The PDK used here is ASAP7 with modified .lib files: the timing, capacitance and power values were changed, while the .lef, .gds and wire RC files are unchanged. All results below are for the modified .lib, and differ from what the original PDK gives.

$ cat config.mk
export PLATFORM = asap7
export DESIGN_NAME = wbu_result_arb
export DESIGN_NICKNAME = d
export VERILOG_FILES = /design/src/rtl/wbu_pkg.sv /design/src/rtl/wbu_src_fifo.sv /design/src/rtl/wbu_result_arb.sv
export SDC_FILE = /design/constraint.sdc
export NUM_CORES = 2
export LEC_CHECK = 0
export BC_NLDM_LIB_FILES = /design/modified/asap7sc7p5t_AO_RVT_FF_nldm_211120.lib /design/modified/asap7sc7p5t_INVBUF_RVT_FF_nldm_220122.lib /design/modified/asap7sc7p5t_OA_RVT_FF_nldm_211120.lib /design/modified/asap7sc7p5t_SIMPLE_RVT_FF_nldm_211120.lib /design/modified/asap7sc7p5t_SEQ_RVT_FF_nldm_220123.lib
export BUFFER_PORTS_ARGS = -buffer_cell BUFx2_ASAP7_75t_R
export CORE_MARGIN = 2
export CORE_UTILIZATION = 45
export CORNER = BC
export CTS_CLUSTER_SIZE = 24
export DETAILED_ROUTE_END_ITERATION = 8
export PLACE_DENSITY = 0.63
export SKIP_LAST_GASP = 1
export SLEW_MARGIN = 10
export SYNTH_ARGS = -nofsm -noshare
export SYNTH_HDL_FRONTEND = slang
export SYNTH_SLANG_ARGS = --single-unit
$ cat constraint.sdc
# times in ps, capacitances in fF
create_clock -name clk -period 790 [get_ports clk]
set_input_delay 79 -clock clk [delete_from_list [all_inputs] [get_ports clk]]
set_output_delay 79 -clock clk [all_outputs]
set_load 2 [all_outputs]
$ cat src/rtl/wbu_pkg.sv
// Shared types and helpers for the writeback result arbiter.
//   wb_entry_t : one buffered execution result (wen, preg, rob_id, data)
//   next_rr    : round-robin successor of a source index, wrapping at n
package wbu_pkg;

    localparam int PREG_W_DEF = 6;
    localparam int ROB_W_DEF  = 5;

    typedef struct packed {
        logic                  wen;
        logic [PREG_W_DEF-1:0] preg;
        logic [ROB_W_DEF-1:0]  rob_id;
        logic [31:0]           data;
    } wb_entry_t;

    function automatic int next_rr(input int idx, input int n);
        return (idx + 1 >= n) ? 0 : idx + 1;
    endfunction

endpackage

$ cat src/rtl/wbu_src_fifo.sv
// Per-source result FIFO for the writeback arbiter.
// Ports:
//   clk, rst_n      clock, async active-low reset
//   flush           empties the FIFO at the next edge (wins over push/pop)
//   push, din       write an entry (ignored when full, even if popped same cycle)
//   pop             drop the head entry (ignored when empty)
//   head            oldest entry (undefined content when empty)
//   full, empty     occupancy flags derived from the registered count
module wbu_src_fifo
    import wbu_pkg::*;
#(
    parameter int DEPTH = 4
) (
    input  logic      clk,
    input  logic      rst_n,
    input  logic      flush,
    input  logic      push,
    input  logic      pop,
    input  wb_entry_t din,
    output wb_entry_t head,
    output logic      full,
    output logic      empty
);

    localparam int AW = $clog2(DEPTH);

    wb_entry_t     mem [DEPTH];
    logic [AW-1:0] wr_ptr;
    logic [AW-1:0] rd_ptr;
    logic [AW:0]   count;
    logic          do_push;
    logic          do_pop;

    assign full    = (count == (AW+1)'(DEPTH));
    assign empty   = (count == '0);
    assign do_push = push & ~full;
    assign do_pop  = pop & ~empty;
    assign head    = mem[rd_ptr];

    always_ff @(posedge clk or negedge rst_n) begin
        if (!rst_n) begin
            wr_ptr <= '0;
            rd_ptr <= '0;
            count  <= '0;
        end else if (flush) begin
            wr_ptr <= '0;
            rd_ptr <= '0;
            count  <= '0;
        end else begin
            if (do_push) wr_ptr <= wr_ptr + AW'(1);
            if (do_pop)  rd_ptr <= rd_ptr + AW'(1);
            case ({do_push, do_pop})
                2'b10:   count <= count + (AW+1)'(1);
                2'b01:   count <= count - (AW+1)'(1);
                default: count <= count;
            endcase
        end
    end

    // Storage needs no reset: only entries below count are ever read out.
    always_ff @(posedge clk) begin
        if (do_push && !flush) mem[wr_ptr] <= din;
    end

endmodule

$ cat src/rtl/wbu_result_arb.sv
// Writeback result arbiter: buffers results from NUM_SRC execution pipes in
// per-source FIFOs and forwards up to NUM_WB per cycle, round-robin, to the
// regfile write ports and ROB completion bus.
// Ports:
//   clk, rst_n, flush                      clock, async active-low reset, flush
//   src_valid/src_ready                    per-pipe handshake (ready = FIFO not full)
//   src_wen/src_preg/src_rob_id/src_data   per-pipe result payload
//   wb_valid/wb_wen/wb_preg/wb_rob_id/wb_data  registered writeback slots
// Build option:
//   WBU_BYPASS_EN  an empty source may be granted straight from its input in
//                  the arrival cycle (latency 1 instead of 2).
module wbu_result_arb
    import wbu_pkg::*;
#(
    parameter int NUM_SRC = 5,
    parameter int NUM_WB  = 2,
    parameter int DEPTH   = 4,
    parameter int PREG_W  = PREG_W_DEF,
    parameter int ROB_W   = ROB_W_DEF
) (
    input  logic                           clk,
    input  logic                           rst_n,
    input  logic                           flush,
    input  logic [NUM_SRC-1:0]             src_valid,
    output logic [NUM_SRC-1:0]             src_ready,
    input  logic [NUM_SRC-1:0]             src_wen,
    input  logic [NUM_SRC-1:0][PREG_W-1:0] src_preg,
    input  logic [NUM_SRC-1:0][ROB_W-1:0]  src_rob_id,
    input  logic [NUM_SRC-1:0][31:0]       src_data,
    output logic [NUM_WB-1:0]              wb_valid,
    output logic [NUM_WB-1:0]              wb_wen,
    output logic [NUM_WB-1:0][PREG_W-1:0]  wb_preg,
    output logic [NUM_WB-1:0][ROB_W-1:0]   wb_rob_id,
    output logic [NUM_WB-1:0][31:0]        wb_data
);

    localparam int SRC_W = (NUM_SRC > 1) ? $clog2(NUM_SRC) : 1;
    localparam int WB_W  = (NUM_WB > 1) ? $clog2(NUM_WB) : 1;

    wb_entry_t          in_entry   [NUM_SRC];
    wb_entry_t          head       [NUM_SRC];
    wb_entry_t          cand_entry [NUM_SRC];
    wb_entry_t          slot_entry [NUM_WB];
    logic [NUM_SRC-1:0] full;
    logic [NUM_SRC-1:0] empty;
    logic [NUM_SRC-1:0] push;
    logic [NUM_SRC-1:0] pop;
    logic [NUM_SRC-1:0] cand;
    logic [NUM_SRC-1:0] grant;
    logic [NUM_WB-1:0]  slot_valid;
    logic [SRC_W-1:0]   rr_ptr;
    logic [SRC_W-1:0]   rr_next;

    for (genvar i = 0; i < NUM_SRC; i++) begin : g_src
        assign in_entry[i] = '{wen:    src_wen[i],
                               preg:   src_preg[i],
                               rob_id: src_rob_id[i],
                               data:   src_data[i]};
        assign src_ready[i] = ~full[i];

        wbu_src_fifo #(.DEPTH(DEPTH)) u_fifo (
            .clk   (clk),
            .rst_n (rst_n),
            .flush (flush),
            .push  (push[i]),
            .pop   (pop[i]),
            .din   (in_entry[i]),
            .head  (head[i]),
            .full  (full[i]),
            .empty (empty[i])
        );
    end

    always_comb begin
        int idx;
        int n;
        int last;
        idx        = 0;
        n          = 0;
        last       = 0;
        grant      = '0;
        slot_valid = '0;
        push       = '0;
        pop        = '0;
        rr_next    = rr_ptr;
        for (int j = 0; j < NUM_WB; j++) slot_entry[j] = '0;

        for (int s = 0; s < NUM_SRC; s++) begin
`ifdef WBU_BYPASS_EN
            // Bypass only from an empty FIFO so per-source order is kept.
            cand[s]       = ~empty[s] | src_valid[s];
            cand_entry[s] = empty[s] ? in_entry[s] : head[s];
`else
            cand[s]       = ~empty[s];
            cand_entry[s] = head[s];
`endif
        end

        // Rotate the scan start to rr_ptr; first NUM_WB candidates win, in order.
        for (int k = 0; k < NUM_SRC; k++) begin
            idx = int'(rr_ptr) + k;
            if (idx >= NUM_SRC) idx = idx - NUM_SRC;
            if (cand[idx[SRC_W-1:0]] && n < NUM_WB) begin
                slot_entry[n[WB_W-1:0]] = cand_entry[idx[SRC_W-1:0]];
                slot_valid[n[WB_W-1:0]] = 1'b1;
                grant[idx[SRC_W-1:0]]   = 1'b1;
                last = idx;
                n    = n + 1;
            end
        end
        if (n > 0) rr_next = SRC_W'(next_rr(last, NUM_SRC));

        for (int s = 0; s < NUM_SRC; s++) begin
            pop[s]  = grant[s] & ~empty[s];
            push[s] = src_valid[s] & ~full[s] & ~flush;
`ifdef WBU_BYPASS_EN
            if (grant[s] && empty[s]) push[s] = 1'b0;
`endif
        end
    end

    always_ff @(posedge clk or negedge rst_n) begin
        if (!rst_n) begin
            rr_ptr    <= '0;
            wb_valid  <= '0;
            wb_wen    <= '0;
            wb_preg   <= '0;
            wb_rob_id <= '0;
            wb_data   <= '0;
        end else if (flush) begin
            rr_ptr    <= '0;
            wb_valid  <= '0;
            wb_wen    <= '0;
            wb_preg   <= '0;
            wb_rob_id <= '0;
            wb_data   <= '0;
        end else begin
            rr_ptr <= rr_next;
            for (int j = 0; j < NUM_WB; j++) begin
                wb_valid[j]  <= slot_valid[j];
                // A write to p0 still completes in the ROB but never touches the regfile.
                wb_wen[j]    <= slot_entry[j].wen & (slot_entry[j].preg != '0);
                wb_preg[j]   <= slot_entry[j].preg;
                wb_rob_id[j] <= slot_entry[j].rob_id;
                wb_data[j]   <= slot_entry[j].data;
            end
        end
    end

endmodule

$ cat asap7_excerpts/config.mk
# From asap7/config.mk (excerpt)
# A value set with ?= is a default, which the design's own settings replace.
export DONT_USE_CELLS          = *x1p*_ASAP7* *xp*_ASAP7*
export DONT_USE_CELLS          += SDF* ICG*
export IO_PLACER_H             ?= M4
export IO_PLACER_V             ?= M5
export MIN_ROUTING_LAYER       ?= M2
export MIN_CLK_ROUTING_LAYER   ?= M4
export MAX_ROUTING_LAYER       ?= M7
$ cat asap7_excerpts/tech.lef
# From asap7/lef/asap7_tech_1x_201209.lef (excerpt)
LAYER M1
  TYPE ROUTING ;
  DIRECTION VERTICAL ;
  PITCH 0.036 ;
  WIDTH 0.018 ;
END M1
LAYER M2
  TYPE ROUTING ;
  DIRECTION HORIZONTAL ;
  WIDTH 0.018 ;
  PITCH 0.045 0.036 ;
END M2
LAYER M3
  TYPE ROUTING ;
  DIRECTION VERTICAL ;
  PITCH 0.036 ;
  WIDTH 0.018 ;
END M3
LAYER M4
  TYPE ROUTING ;
  DIRECTION HORIZONTAL ;
  PITCH 0.048 ;
  WIDTH 0.024 ;
END M4
LAYER M5
  TYPE ROUTING ;
  DIRECTION VERTICAL ;
  PITCH 0.048 ;
  WIDTH 0.024 ;
END M5
LAYER M6
  TYPE ROUTING ;
  DIRECTION HORIZONTAL ;
  PITCH 0.064 ;
  WIDTH 0.032 ;
END M6
LAYER M7
  TYPE ROUTING ;
  DIRECTION VERTICAL ;
  PITCH 0.064 ;
  WIDTH 0.032 ;
  TYPE ROUTING ;
  DIRECTION VERTICAL ;
END M7
# From asap7/lef/asap7sc7p5t_28_R_1x_220121a.lef (excerpt)
SITE asap7sc7p5t
  CLASS CORE ;
  SIZE 0.054 BY 0.270 ;
END asap7sc7p5t
$ cat asap7_excerpts/setRC.tcl
# From asap7/setRC.tcl (excerpt)
# Resistance in kohm and capacitance in fF, per um of wire. Final timing uses extracted values instead.
set_layer_rc -layer M2 -resistance 4.62311E-02 -capacitance 1.84542E-01
set_layer_rc -layer M3 -resistance 3.63251E-02 -capacitance 1.53955E-01
set_layer_rc -layer M4 -resistance 2.03083E-02 -capacitance 1.89434E-01
set_layer_rc -layer M5 -resistance 1.93005E-02 -capacitance 1.71593E-01
set_layer_rc -layer M6 -resistance 1.18619E-02 -capacitance 1.76146E-01
set_layer_rc -layer M7 -resistance 1.25311E-02 -capacitance 1.47030E-01
set_wire_rc -signal -resistance 3.23151E-02 -capacitance 1.73323E-01
set_wire_rc -clock -resistance 5.13971E-02 -capacitance 1.44549E-01
$ cat asap7_excerpts/modified/cells.lib
/* modified .lib (not the original values) */
/* An excerpt, not the whole library; the values are the modified ones that the flow read. It holds,
   for a selection of cell families, the type with the most total area after synthesis. Some cells
   of the worst setup path after layout are included. Some of that path's arcs have their delay
   table, with only the index points near the path's slews and loads. Of an arc's conditions, only
   those that set its delay on the path are kept. Further tables are examples, with their first few
   index points only. Units and nominal conditions, the same in each file, are given once. Other
   cells, attributes and tables are omitted. */
/* /design/modified/asap7sc7p5t_AO_RVT_FF_nldm_211120.lib (modified) */
library (asap7sc7p5t_AO_RVT_FF_nldm_211120) {
  delay_model : table_lookup;
  capacitive_load_unit (1,ff);
  leakage_power_unit : "1pW";
  time_unit : "1ps";
  voltage_unit : "1V";
  nom_voltage : 0.77;
  lu_table_template (delay_template_7x7_x1) {
    variable_1 : input_net_transition;
    variable_2 : total_output_net_capacitance;
  }
  power_lut_template (power_template_7x7_x1) {
    variable_1 : input_transition_time;
    variable_2 : total_output_net_capacitance;
  }
  cell (AO21x1_ASAP7_75t_R) {
    area : 0.08748;
    leakage_power () {
      value : 43.468;
    }
    pin (Y) {
      direction : output;
      function : "(A1 * A2) + (B)";
      timing () {
        related_pin : "B";
        timing_sense : positive_unate;
        timing_type : combinational;
        when : "(!A1 * A2)";
        cell_rise (delay_template_7x7_x1) {
          index_1 ("80, 160, 320");
          index_2 ("1.44, 2.88, 5.76");
          values ( \
            "29.1232, 34.2984, 44.2055", \
            "34.7323, 40.0397, 49.9525", \
            "40.651, 46.4053, 56.4913" \
          );
        }
      }
      internal_power () {
        related_pin : "B";
        when : "(!A1 * !A2)";
        rise_power (power_template_7x7_x1) {
          index_1 ("5, 10");
          index_2 ("0.72, 1.44");
          values ( \
            "0.102142, 0.106947", \
            "0.0972372, 0.101191" \
          );
        }
      }
    }
    pin (A1) {
      direction : input;
      capacitance : 0.421605;
    }
    pin (A2) {
      direction : input;
      capacitance : 0.431238;
    }
    pin (B) {
      direction : input;
      capacitance : 0.431435;
    }
  }
}
/* /design/modified/asap7sc7p5t_INVBUF_RVT_FF_nldm_220122.lib (modified) */
library (asap7sc7p5t_INVBUF_RVT_FF_nldm_211120) {
  lu_table_template (delay_template_7x7_x1) {
    variable_1 : input_net_transition;
    variable_2 : total_output_net_capacitance;
  }
  power_lut_template (power_template_7x7_x1) {
    variable_1 : input_transition_time;
    variable_2 : total_output_net_capacitance;
  }
  cell (BUFx2_ASAP7_75t_R) {
    area : 0.0729;
    leakage_power () {
      value : 37.4008;
    }
    pin (Y) {
      direction : output;
      function : "A";
      internal_power () {
        related_pin : "A";
        rise_power (power_template_7x7_x1) {
          index_1 ("5, 10");
          index_2 ("1.44, 2.88, 5.76");
          values ( \
            "0.218548, 0.228521, 0.239107", \
            "0.212006, 0.220691, 0.230768" \
          );
        }
      }
    }
    pin (A) {
      direction : input;
      capacitance : 0.467404;
    }
  }
  cell (BUFx3_ASAP7_75t_R) {
    area : 0.08748;
    pin (Y) {
      direction : output;
      function : "A";
      timing () {
        related_pin : "A";
        timing_sense : positive_unate;
        timing_type : combinational;
        cell_rise (delay_template_7x7_x1) {
          index_1 ("80, 160");
          index_2 ("11.52, 23.04, 46.08, 92.16");
          values ( \
            "35.958, 46.7765, 68.2183, 111.094", \
            "42.4417, 53.1871, 74.7194, 117.477" \
          );
        }
      }
    }
    pin (A) {
      direction : input;
      capacitance : 0.561746;
    }
  }
  cell (INVx1_ASAP7_75t_R) {
    area : 0.04374;
    leakage_power () {
      value : 24.7883;
    }
    pin (Y) {
      direction : output;
      function : "!A";
      timing () {
        related_pin : "A";
        timing_sense : negative_unate;
        timing_type : combinational;
        cell_rise (delay_template_7x7_x1) {
          index_1 ("5, 10, 20");
          index_2 ("0.72, 1.44, 2.88");
          values ( \
            "4.73622, 6.5371, 10.0635", \
            "6.08402, 8.07062, 11.5811", \
            "7.99143, 10.6302, 14.7884" \
          );
        }
      }
    }
    pin (A) {
      direction : input;
      capacitance : 0.471764;
    }
  }
}
/* /design/modified/asap7sc7p5t_OA_RVT_FF_nldm_211120.lib (modified) */
library (asap7sc7p5t_OA_RVT_FF_nldm_211120) {
  lu_table_template (delay_template_7x7_x1) {
    variable_1 : input_net_transition;
    variable_2 : total_output_net_capacitance;
  }
  cell (OA211x2_ASAP7_75t_R) {
    area : 0.11664;
    leakage_power () {
      value : 53.8363;
    }
    pin (Y) {
      direction : output;
      function : "(A1 * B * C) + (A2 * B * C)";
      timing () {
        related_pin : "A2";
        timing_sense : positive_unate;
        timing_type : combinational;
        cell_rise (delay_template_7x7_x1) {
          index_1 ("10, 20, 40");
          index_2 ("1.44, 2.88");
          values ( \
            "28.3592, 32.3929", \
            "32.3529, 36.3592", \
            "38.2278, 42.3352" \
          );
        }
      }
    }
    pin (A1) {
      direction : input;
      capacitance : 0.514108;
    }
    pin (A2) {
      direction : input;
      capacitance : 0.541898;
    }
    pin (B) {
      direction : input;
      capacitance : 0.415166;
    }
    pin (C) {
      direction : input;
      capacitance : 0.424898;
    }
  }
}
/* /design/modified/asap7sc7p5t_SIMPLE_RVT_FF_nldm_211120.lib (modified) */
library (asap7sc7p5t_SIMPLE_RVT_FF_nldm_250407) {
  lu_table_template (delay_template_7x7) {
    variable_1 : input_net_transition;
    variable_2 : total_output_net_capacitance;
  }
  cell (AND2x2_ASAP7_75t_R) {
    area : 0.08748;
    cell_leakage_power : 37.4697;
    leakage_power () {
      value : 37.4697;
    }
    pin (Y) {
      direction : output;
      function : "(A * B)";
    }
    pin (A) {
      direction : input;
      capacitance : 0.446766;
    }
    pin (B) {
      direction : input;
      capacitance : 0.455839;
    }
  }
  cell (AND4x2_ASAP7_75t_R) {
    area : 0.11664;
    pin (Y) {
      direction : output;
      function : "(A * B * C * D)";
      timing () {
        related_pin : "B";
        timing_sense : positive_unate;
        timing_type : combinational;
        cell_rise (delay_template_7x7) {
          index_1 ("10, 20, 40");
          index_2 ("1.44, 2.88, 5.76");
          values ( \
            "25.7681, 29.0076, 34.2783", \
            "27.7601, 30.9935, 36.2596", \
            "31.4719, 34.7661, 40.0898" \
          );
        }
      }
    }
    pin (A) {
      direction : input;
      capacitance : 0.51891;
    }
    pin (B) {
      direction : input;
      capacitance : 0.484777;
    }
    pin (C) {
      direction : input;
      capacitance : 0.48298;
    }
    pin (D) {
      direction : input;
      capacitance : 0.496987;
    }
  }
  cell (MAJx2_ASAP7_75t_R) {
    area : 0.13122;
    cell_leakage_power : 92.6681;
    leakage_power () {
      value : 92.6681;
    }
    pin (Y) {
      direction : output;
      function : "(A * B) + (A * C) + (B * C)";
      timing () {
        related_pin : "A";
        timing_sense : positive_unate;
        timing_type : combinational;
        cell_rise (delay_template_7x7) {
          index_1 ("5, 10");
          index_2 ("1.44, 2.88, 5.76");
          values ( \
            "26.6258, 30.7452, 37.7922", \
            "28.9399, 33.0529, 40.0828" \
          );
        }
      }
    }
    pin (A) {
      direction : input;
      capacitance : 0.561076;
    }
    pin (B) {
      direction : input;
      capacitance : 1.06309;
    }
    pin (C) {
      direction : input;
      capacitance : 0.915501;
    }
  }
  cell (NAND2x1_ASAP7_75t_R) {
    area : 0.08748;
    cell_leakage_power : 25.558;
    leakage_power () {
      value : 25.558;
    }
    pin (Y) {
      direction : output;
      function : "(!A) + (!B)";
      timing () {
        related_pin : "B";
        timing_sense : negative_unate;
        timing_type : combinational;
        cell_rise (delay_template_7x7) {
          index_1 ("40, 80, 160");
          index_2 ("0.72, 1.44");
          values ( \
            "14.2628, 18.1793", \
            "19.5271, 24.684", \
            "27.6624, 34.2972" \
          );
        }
      }
    }
    pin (A) {
      direction : input;
      capacitance : 0.809235;
    }
    pin (B) {
      direction : input;
      capacitance : 0.810412;
    }
  }
  cell (NOR2x1_ASAP7_75t_R) {
    area : 0.08748;
    cell_leakage_power : 17.4317;
    leakage_power () {
      value : 17.4317;
    }
    pin (Y) {
      direction : output;
      function : "(!A * !B)";
    }
    pin (A) {
      direction : input;
      capacitance : 0.936918;
    }
    pin (B) {
      direction : input;
      capacitance : 0.949603;
    }
  }
  cell (NOR2x2_ASAP7_75t_R) {
    area : 0.1458;
    pin (Y) {
      direction : output;
      function : "(!A * !B)";
      timing () {
        related_pin : "B";
        timing_sense : negative_unate;
        timing_type : combinational;
        cell_fall (delay_template_7x7) {
          index_1 ("80, 160");
          index_2 ("1.44, 2.88");
          values ( \
            "23.632, 31.0084", \
            "30.4379, 40.1476" \
          );
        }
      }
    }
    pin (A) {
      direction : input;
      capacitance : 1.81315;
    }
    pin (B) {
      direction : input;
      capacitance : 1.91486;
    }
  }
  cell (OR2x2_ASAP7_75t_R) {
    area : 0.08748;
    pin (Y) {
      direction : output;
      function : "(A) + (B)";
      timing () {
        related_pin : "B";
        timing_sense : positive_unate;
        timing_type : combinational;
        cell_rise (delay_template_7x7) {
          index_1 ("20, 40");
          index_2 ("11.52, 23.04, 46.08");
          values ( \
            "48.7891, 72.0322, 118.266", \
            "54.9696, 78.1578, 124.465" \
          );
        }
      }
    }
    pin (A) {
      direction : input;
      capacitance : 0.556895;
    }
    pin (B) {
      direction : input;
      capacitance : 0.554881;
    }
  }
  cell (OR3x1_ASAP7_75t_R) {
    area : 0.08748;
    cell_leakage_power : 54.605;
    leakage_power () {
      value : 54.605;
    }
    pin (Y) {
      direction : output;
      function : "(A) + (B) + (C)";
    }
    pin (A) {
      direction : input;
      capacitance : 0.634084;
    }
    pin (B) {
      direction : input;
      capacitance : 0.594791;
    }
    pin (C) {
      direction : input;
      capacitance : 0.62688;
    }
  }
  cell (TIEHIx1_ASAP7_75t_R) {
    area : 0.04374;
    cell_leakage_power : 0.536205;
    leakage_power () {
      value : 0.536205;
    }
    pin (H) {
      direction : output;
      function : "1";
    }
  }
  cell (XNOR2x2_ASAP7_75t_R) {
    area : 0.16038;
    cell_leakage_power : 64.8333;
    leakage_power () {
      value : 64.8333;
    }
    pin (Y) {
      direction : output;
      function : "(A * B) + (!A * !B)";
      timing () {
        related_pin : "A";
        timing_sense : non_unate;
        timing_type : combinational;
        cell_rise (delay_template_7x7) {
          index_1 ("5, 10");
          index_2 ("1.44, 2.88");
          values ( \
            "25.5044, 28.2933", \
            "26.9256, 29.7211" \
          );
        }
      }
    }
    pin (A) {
      direction : input;
      capacitance : 0.81168;
    }
    pin (B) {
      direction : input;
      capacitance : 0.760755;
    }
  }
}
/* /design/modified/asap7sc7p5t_SEQ_RVT_FF_nldm_220123.lib (modified) */
library (asap7sc7p5t_SEQ_RVT_FF_nldm_220123) {
  lu_table_template (delay_template_7x7) {
    variable_1 : input_net_transition;
    variable_2 : total_output_net_capacitance;
  }
  power_lut_template (passive_power_template_7x1) {
    variable_1 : input_transition_time;
  }
  cell (DFFASRHQNx1_ASAP7_75t_R) {
    area : 0.37908;
    pin (QN) {
      direction : output;
      function : "IQN";
      timing () {
        related_pin : "CLK";
        timing_sense : non_unate;
        timing_type : rising_edge;
        cell_rise (delay_template_7x7) {
          index_1 ("10, 20");
          index_2 ("11.52, 23.04");
          values ( \
            "83.6306, 118.342", \
            "86.6867, 121.398" \
          );
        }
      }
    }
    pin (CLK) {
      direction : input;
      capacitance : 0.49812;
    }
    pin (D) {
      direction : input;
      capacitance : 0.617195;
    }
    pin (RESETN) {
      direction : input;
      capacitance : 0.79488;
    }
    pin (SETN) {
      direction : input;
      capacitance : 1.15282;
    }
    ff (IQN,IQNN) {
      clear : "!SETN";
      clocked_on : "CLK";
      next_state : "!D";
      preset : "!RESETN";
    }
  }
  cell (DFFHQNx1_ASAP7_75t_R) {
    area : 0.2916;
    leakage_power () {
      value : 88.9118;
    }
    pin (QN) {
      direction : output;
      function : "IQN";
    }
    pin (CLK) {
      direction : input;
      capacitance : 0.51679;
      internal_power () {
        when : "(!D * !QN)";
        fall_power (passive_power_template_7x1) {
          index_1 ("5, 10, 20");
          values ( \
            "0.890524, 0.883336, 0.876938" \
          );
        }
      }
    }
    pin (D) {
      direction : input;
      capacitance : 0.615136;
    }
    ff (IQN,IQNN) {
      clocked_on : "CLK";
      next_state : "!D";
    }
  }
}
(results with the modified .lib)
# Cells and area after synthesis, for the excerpt's cell types
# lib_cell n area_um2
set synth_cells_by_type {}
lappend synth_cells_by_type {DFFHQNx1 880 256.608}
lappend synth_cells_by_type {AO21x1 1446 126.496}
lappend synth_cells_by_type {BUFx2 1491 108.694}
lappend synth_cells_by_type {NOR2x1 993 86.868}
lappend synth_cells_by_type {OA211x2 541 63.102}
lappend synth_cells_by_type {DFFASRHQNx1 128 48.522}
lappend synth_cells_by_type {NAND2x1 447 39.104}
lappend synth_cells_by_type {INVx1 517 22.614}
lappend synth_cells_by_type {OR3x1 226 19.770}
lappend synth_cells_by_type {AND2x2 214 18.721}
lappend synth_cells_by_type {OR2x2 158 13.822}
lappend synth_cells_by_type {MAJx2 46 6.036}
lappend synth_cells_by_type {XNOR2x2 19 3.047}
lappend synth_cells_by_type {BUFx3 14 1.225}
lappend synth_cells_by_type {NOR2x2 1 0.146}
lappend synth_cells_by_type {AND4x2 1 0.117}
lappend synth_cells_by_type {TIEHIx1 1 0.044}
lappend synth_cells_by_type {{other types (32)} 920 115.474}
lappend synth_cells_by_type {total 8043 930.408}

# Worst setup path after layout, arc by arc
# With extracted wires. A load is pins plus wire; the timer also models wire resistance, so a delay can differ from the table's value at that load.
dict set report layout_launch {
  path_type {register to register}
  launch_clock_arrival_ps 77.3
}
# lib_cell pins edge_in_out input_wire_delay_ps input_slew_ps fanout load_fF arc_delay_ps
set layout_arcs {}
lappend layout_arcs {DFFASRHQNx1 {CLK -> QN} {rise -> rise} 0.0 13.9 15 12.29 85.6}
lappend layout_arcs {BUFx3 {A -> Y} {rise -> rise} 3.4 96.0 55 43.71 53.2}
lappend layout_arcs {NOR2x2 {B -> Y} {rise -> fall} 18.5 120.8 2 1.20 25.6}
lappend layout_arcs {BUFx3 {A -> Y} {fall -> fall} 0.1 40.0 55 44.53 33.0}
lappend layout_arcs {NAND2x1 {B -> Y} {fall -> rise} 13.7 103.3 2 1.13 25.0}
lappend layout_arcs {AND4x2 {B -> Y} {rise -> rise} 0.1 32.2 5 5.33 37.3}
lappend layout_arcs {OR2x2 {B -> Y} {rise -> rise} 0.8 25.8 25 17.32 59.7}
lappend layout_arcs {AO21x1 {B -> Y} {rise -> rise} 2.3 89.2 7 5.19 42.5}
lappend layout_arcs {AO21x1 {A1 -> Y} {rise -> rise} 0.7 45.4 4 2.64 29.4}
lappend layout_arcs {AND5x1 {C -> Y} {rise -> rise} 0.2 25.4 19 16.76 69.4}
lappend layout_arcs {OA22x2 {A1 -> Y} {rise -> rise} 4.6 113.5 2 1.53 48.9}
lappend layout_arcs {OR5x1 {E -> Y} {rise -> rise} 0.2 15.8 1 0.83 27.8}
lappend layout_arcs {OA211x2 {A2 -> Y} {rise -> rise} 0.1 13.3 1 0.71 27.6}
dict set report layout_capture {
  arrival_time_ps 687.0
  t_required_ps 851.9
  path_slack_ps 164.9
}

(results with the modified .lib)
==> metrics <==
worst slew pin tran=297 ps; initial DRC count=2243; Final Skew=8.61 ps; Leak Pwr=0.288 uW; count of nets after finishing=7368; fin. max-slew vios=0; area of the die=2450 um2; Avg Cell Area, Syn=~0.12 um2; Combinational Power Share=57.8%; Synth top area share=27.6%; layout filler cell count=10100; Hold Vio Cnt, Final=0; Reg clk slew, reported paths=14 ps; GRT Overall Usage=12.6%; IO Port Bufs=322; Crit. End Element=flip-flop; initial core utilization=45.4%; drt total wl=27200 um; fin crit period=between 600 and 700 ps; Main synth FF type=DFFHQNx1; post-place instance area=871 um2; asr flop ratio synth=12.7%; internal power=approximately 10000 uW; Crit path arrival time=687 ps; placed insts=7485; final instance area=909 um2; total negative slack=0 ps; crit path kind=reg2reg; CTS Buf Count=66; synthesized flop and latch total=1008; first-pass GRT wire length=roughly 37000 um; Cell Rows=167; CP max stage cell=DFFASRHQNx1; most area-consuming cells after synthesis=DFFHQNx1 28%, AO21x1 14%, BUFx2 12%, NOR2x1 9.3%, OA211x2 6.8%; cell accounting for the most synthesized area=DFFHQNx1; # clock sinks=1008; Sw Ratio=35.4%; drt pass-1 iters=8; Post-CTS Resized=0; setup violators final=0; Root Driver=BUFx16f; Seq/Total Area, Yosys=32.8%; Seq pwr share=30.0%; area growth from synthesis to layout=-2.28%; drt drc=0; clock share of power=12.2%; final std cells w/o fill=between 7000 and 8000; CTS max path bufs=3; drt wl/cell=3.57 um; vias per cell=about 9.0; I/O pin cnt=323; crit path cell chain=BUFx3 > NOR2x2 > BUFx3 > NAND2x1 > AND4x2 > OR2x2 > AO21x1 > AO21x1 > AND5x1 > OA22x2 > OR5x1 > OA211x2; Slew headroom=under 10%; Syn Std Cell Area=930 um2; Die H=between 40 and 50 um; area of the core=2050 um2; GPL Wtd Cong=slightly below 0.7; worst min path class=in2reg; # H-tree levels=3; layout cell share with drive strength beyond 1=26.9%; Achievable Freq=1.60 GHz; Final ANT Viol Nets=0; Required @ worst endpoint=852 ps; RSZ-0062 raised after global routing=no; status=completed; GR Overflow Total=0; Setup WS pre-CTS=179 ps; slowest stage delay, CP=between 80 and 90 ps; Syn Inst Count=8043; switching pwr=5720 uW; routed vias=~68000; most common cell in the netlist=BUFx2; largest net degree at the start of global routing=156; Clock Latency Late Sink=80 ps; CTS tree=built; max_cap viols=0; critical path startpoint category=flip-flop; VDD IR max=7.33 mV; crit share post-route=79.1%; post-synth cell types=49; Syn. warnings=1; DP HPWL=19600 um; PwrDens=17800 nW/um2; number of global-route vias before repair=55600; ant diodes=0; critical path fanouts, max=55; Setup WS post-layout=165 ps; die width=49.5 um; Post-synth top cells=1491 x BUFx2, 1446 x AO21x1, 993 x NOR2x1
## path summary, 6_finish.rpt
path                                                startpoint                                     to  slack (ps)  cells past startpoint
setup / recovery                         rr_ptr[1]$_DFFE_PN0P_                    wb_wen[0]$_DFF_PN0_         165                     12
hold / removal                                     src_data[2]    g_src[0].u_fifo.mem[3][2]$_DFFE_PP_          17                      2
setup reg to reg                         rr_ptr[1]$_DFFE_PN0P_                    wb_wen[0]$_DFF_PN0_         165                     12
hold reg to reg            g_src[4].u_fifo.mem[3][0]$_DFFE_PP_    g_src[4].u_fifo.mem[3][0]$_DFFE_PP_          55                      2
max in group asynchronous                                rst_n                  wb_data[47]$_DFF_PN0_         609                      3
min in group asynchronous                                rst_n  g_src[3].u_fifo.wr_ptr[0]$_DFFE_PN0P_          22                      2
## placed cells by master (no fill, tap or decap), types with 7 or more instances in the layout
cell         synthesis  layout
AO21x1            1446    1446
NOR2x1             993     979
DFFHQNx1           880     880
OA211x2            541     541
INVx1              517     514
NAND2x1            447     447
BUFx2             1491     329
OA21x2             238     238
OR3x1              226     226
AND2x2             214     214
OR2x2              158     158
DFFASRHQNx1        128     128
TIEHIx1              1     128
AO32x1              92      92
AO22x1              90      90
AO221x1             83      83
OAI21x1             81      81
BUFx3               14      73
OA22x2              63      63
AO222x2             61      61
BUFx24               0      61
AND3x1              62      55
MAJx2               46      46
BUFx6f               5      28
AOI21x1             23      23
OR4x1               23      22
XNOR2x2             19      19
BUFx16f              0      16
NOR2x2               1      15
OA222x2             13      13
OAI22x1             12      12
AOI211x1            12      12
OA31x2               9       9
INVx3                1       8
AOI221x1             8       8
AND4x1               7       7
AND3x2               0       7
## logic make-up after synthesis
group,share of synthesized area (%)
buffers and inverters,14.3
other,0.00470
xor gates and xnor gates,0.364
DFF,32.8
adders and majority gates,0.649
and+or+nand+nor,20.4
AOI/OAI and AO/OA,31.5
## repair_timing
action / 4_1_cts / 5_1_grt
hold buffers: 2 / 0
endpoints found under the hold margin: 8 / 0
setup buffers: 0 / 0
## state kept, by name, indices dropped and copies added (netlist names)
name,count
g_src.u_fifo.mem,880
wb_data,64
g_src.u_fifo.count,15
wb_preg,12
g_src.u_fifo.rd_ptr,10
g_src.u_fifo.wr_ptr,10
wb_rob_id,10
rr_ptr,3
wb_valid,2
wb_wen,2
## area by class of cell
cell class,instances,area (um2),area share [%]
Clock buffer,97,33.4,3.68
Clock inverter,23,4.04,0.444
Inverter,518,22.8,2.50
Multi-Input combinational cell,5005,493,54.2
Sequential cell,1008,305,33.6
Tap cell,418,12.2,1.34
Tie cell,128,5.60,0.616
Timing Repair Buffer,413,33.3,3.67
## critical path: cells and delay by family (launching register included)
kind	cells	cell delay, ps
compound gates	4	148
buf+inv	2	86
flops	1	86
simple gates	6	245
## stage by stage
| stage | hold slack, ps | util, % | total power (uW) |
|---|---|---|---|
| after detailed placement | 53.9 | 42.5 | 14000 |
| after global routing | 8.63 | 44.4 | 16500 |
| after floorplan | 52.5 | - | 13300 |
| final | 16.7 | 44.4 | 16100 |
| after CTS | 0.218 | 44.4 | 15900 |
| after global placement | 53.9 | 42.5 | 13900 |
## power by group through the flow
stage	Combinational, uW	Clock [uW]	Sequential, uW
2_1_floorplan	8410	0	4840
3_3_place_gp	9020	0	4920
3_5_place_dp	9050	0	4930
4_1_cts	9080	1980	4850
5_1_grt	9530	2040	4900
6_report	9340	1970	4850
## metal layers
metal / wire (um) / vias to the layer above / GRT usage, %
M6: 68 / 14 / 0.186
M2: 9940 / 36700 / 29.7
M3: 11000 / 5913 / 21.2
M4: 4690 / 651 / 7.36
M1: - / 24800 / -
M7: 22 / - / 0.0338
M5: 1460 / 72 / 4.32
Note: power is estimated with default switching activity, not from simulation.
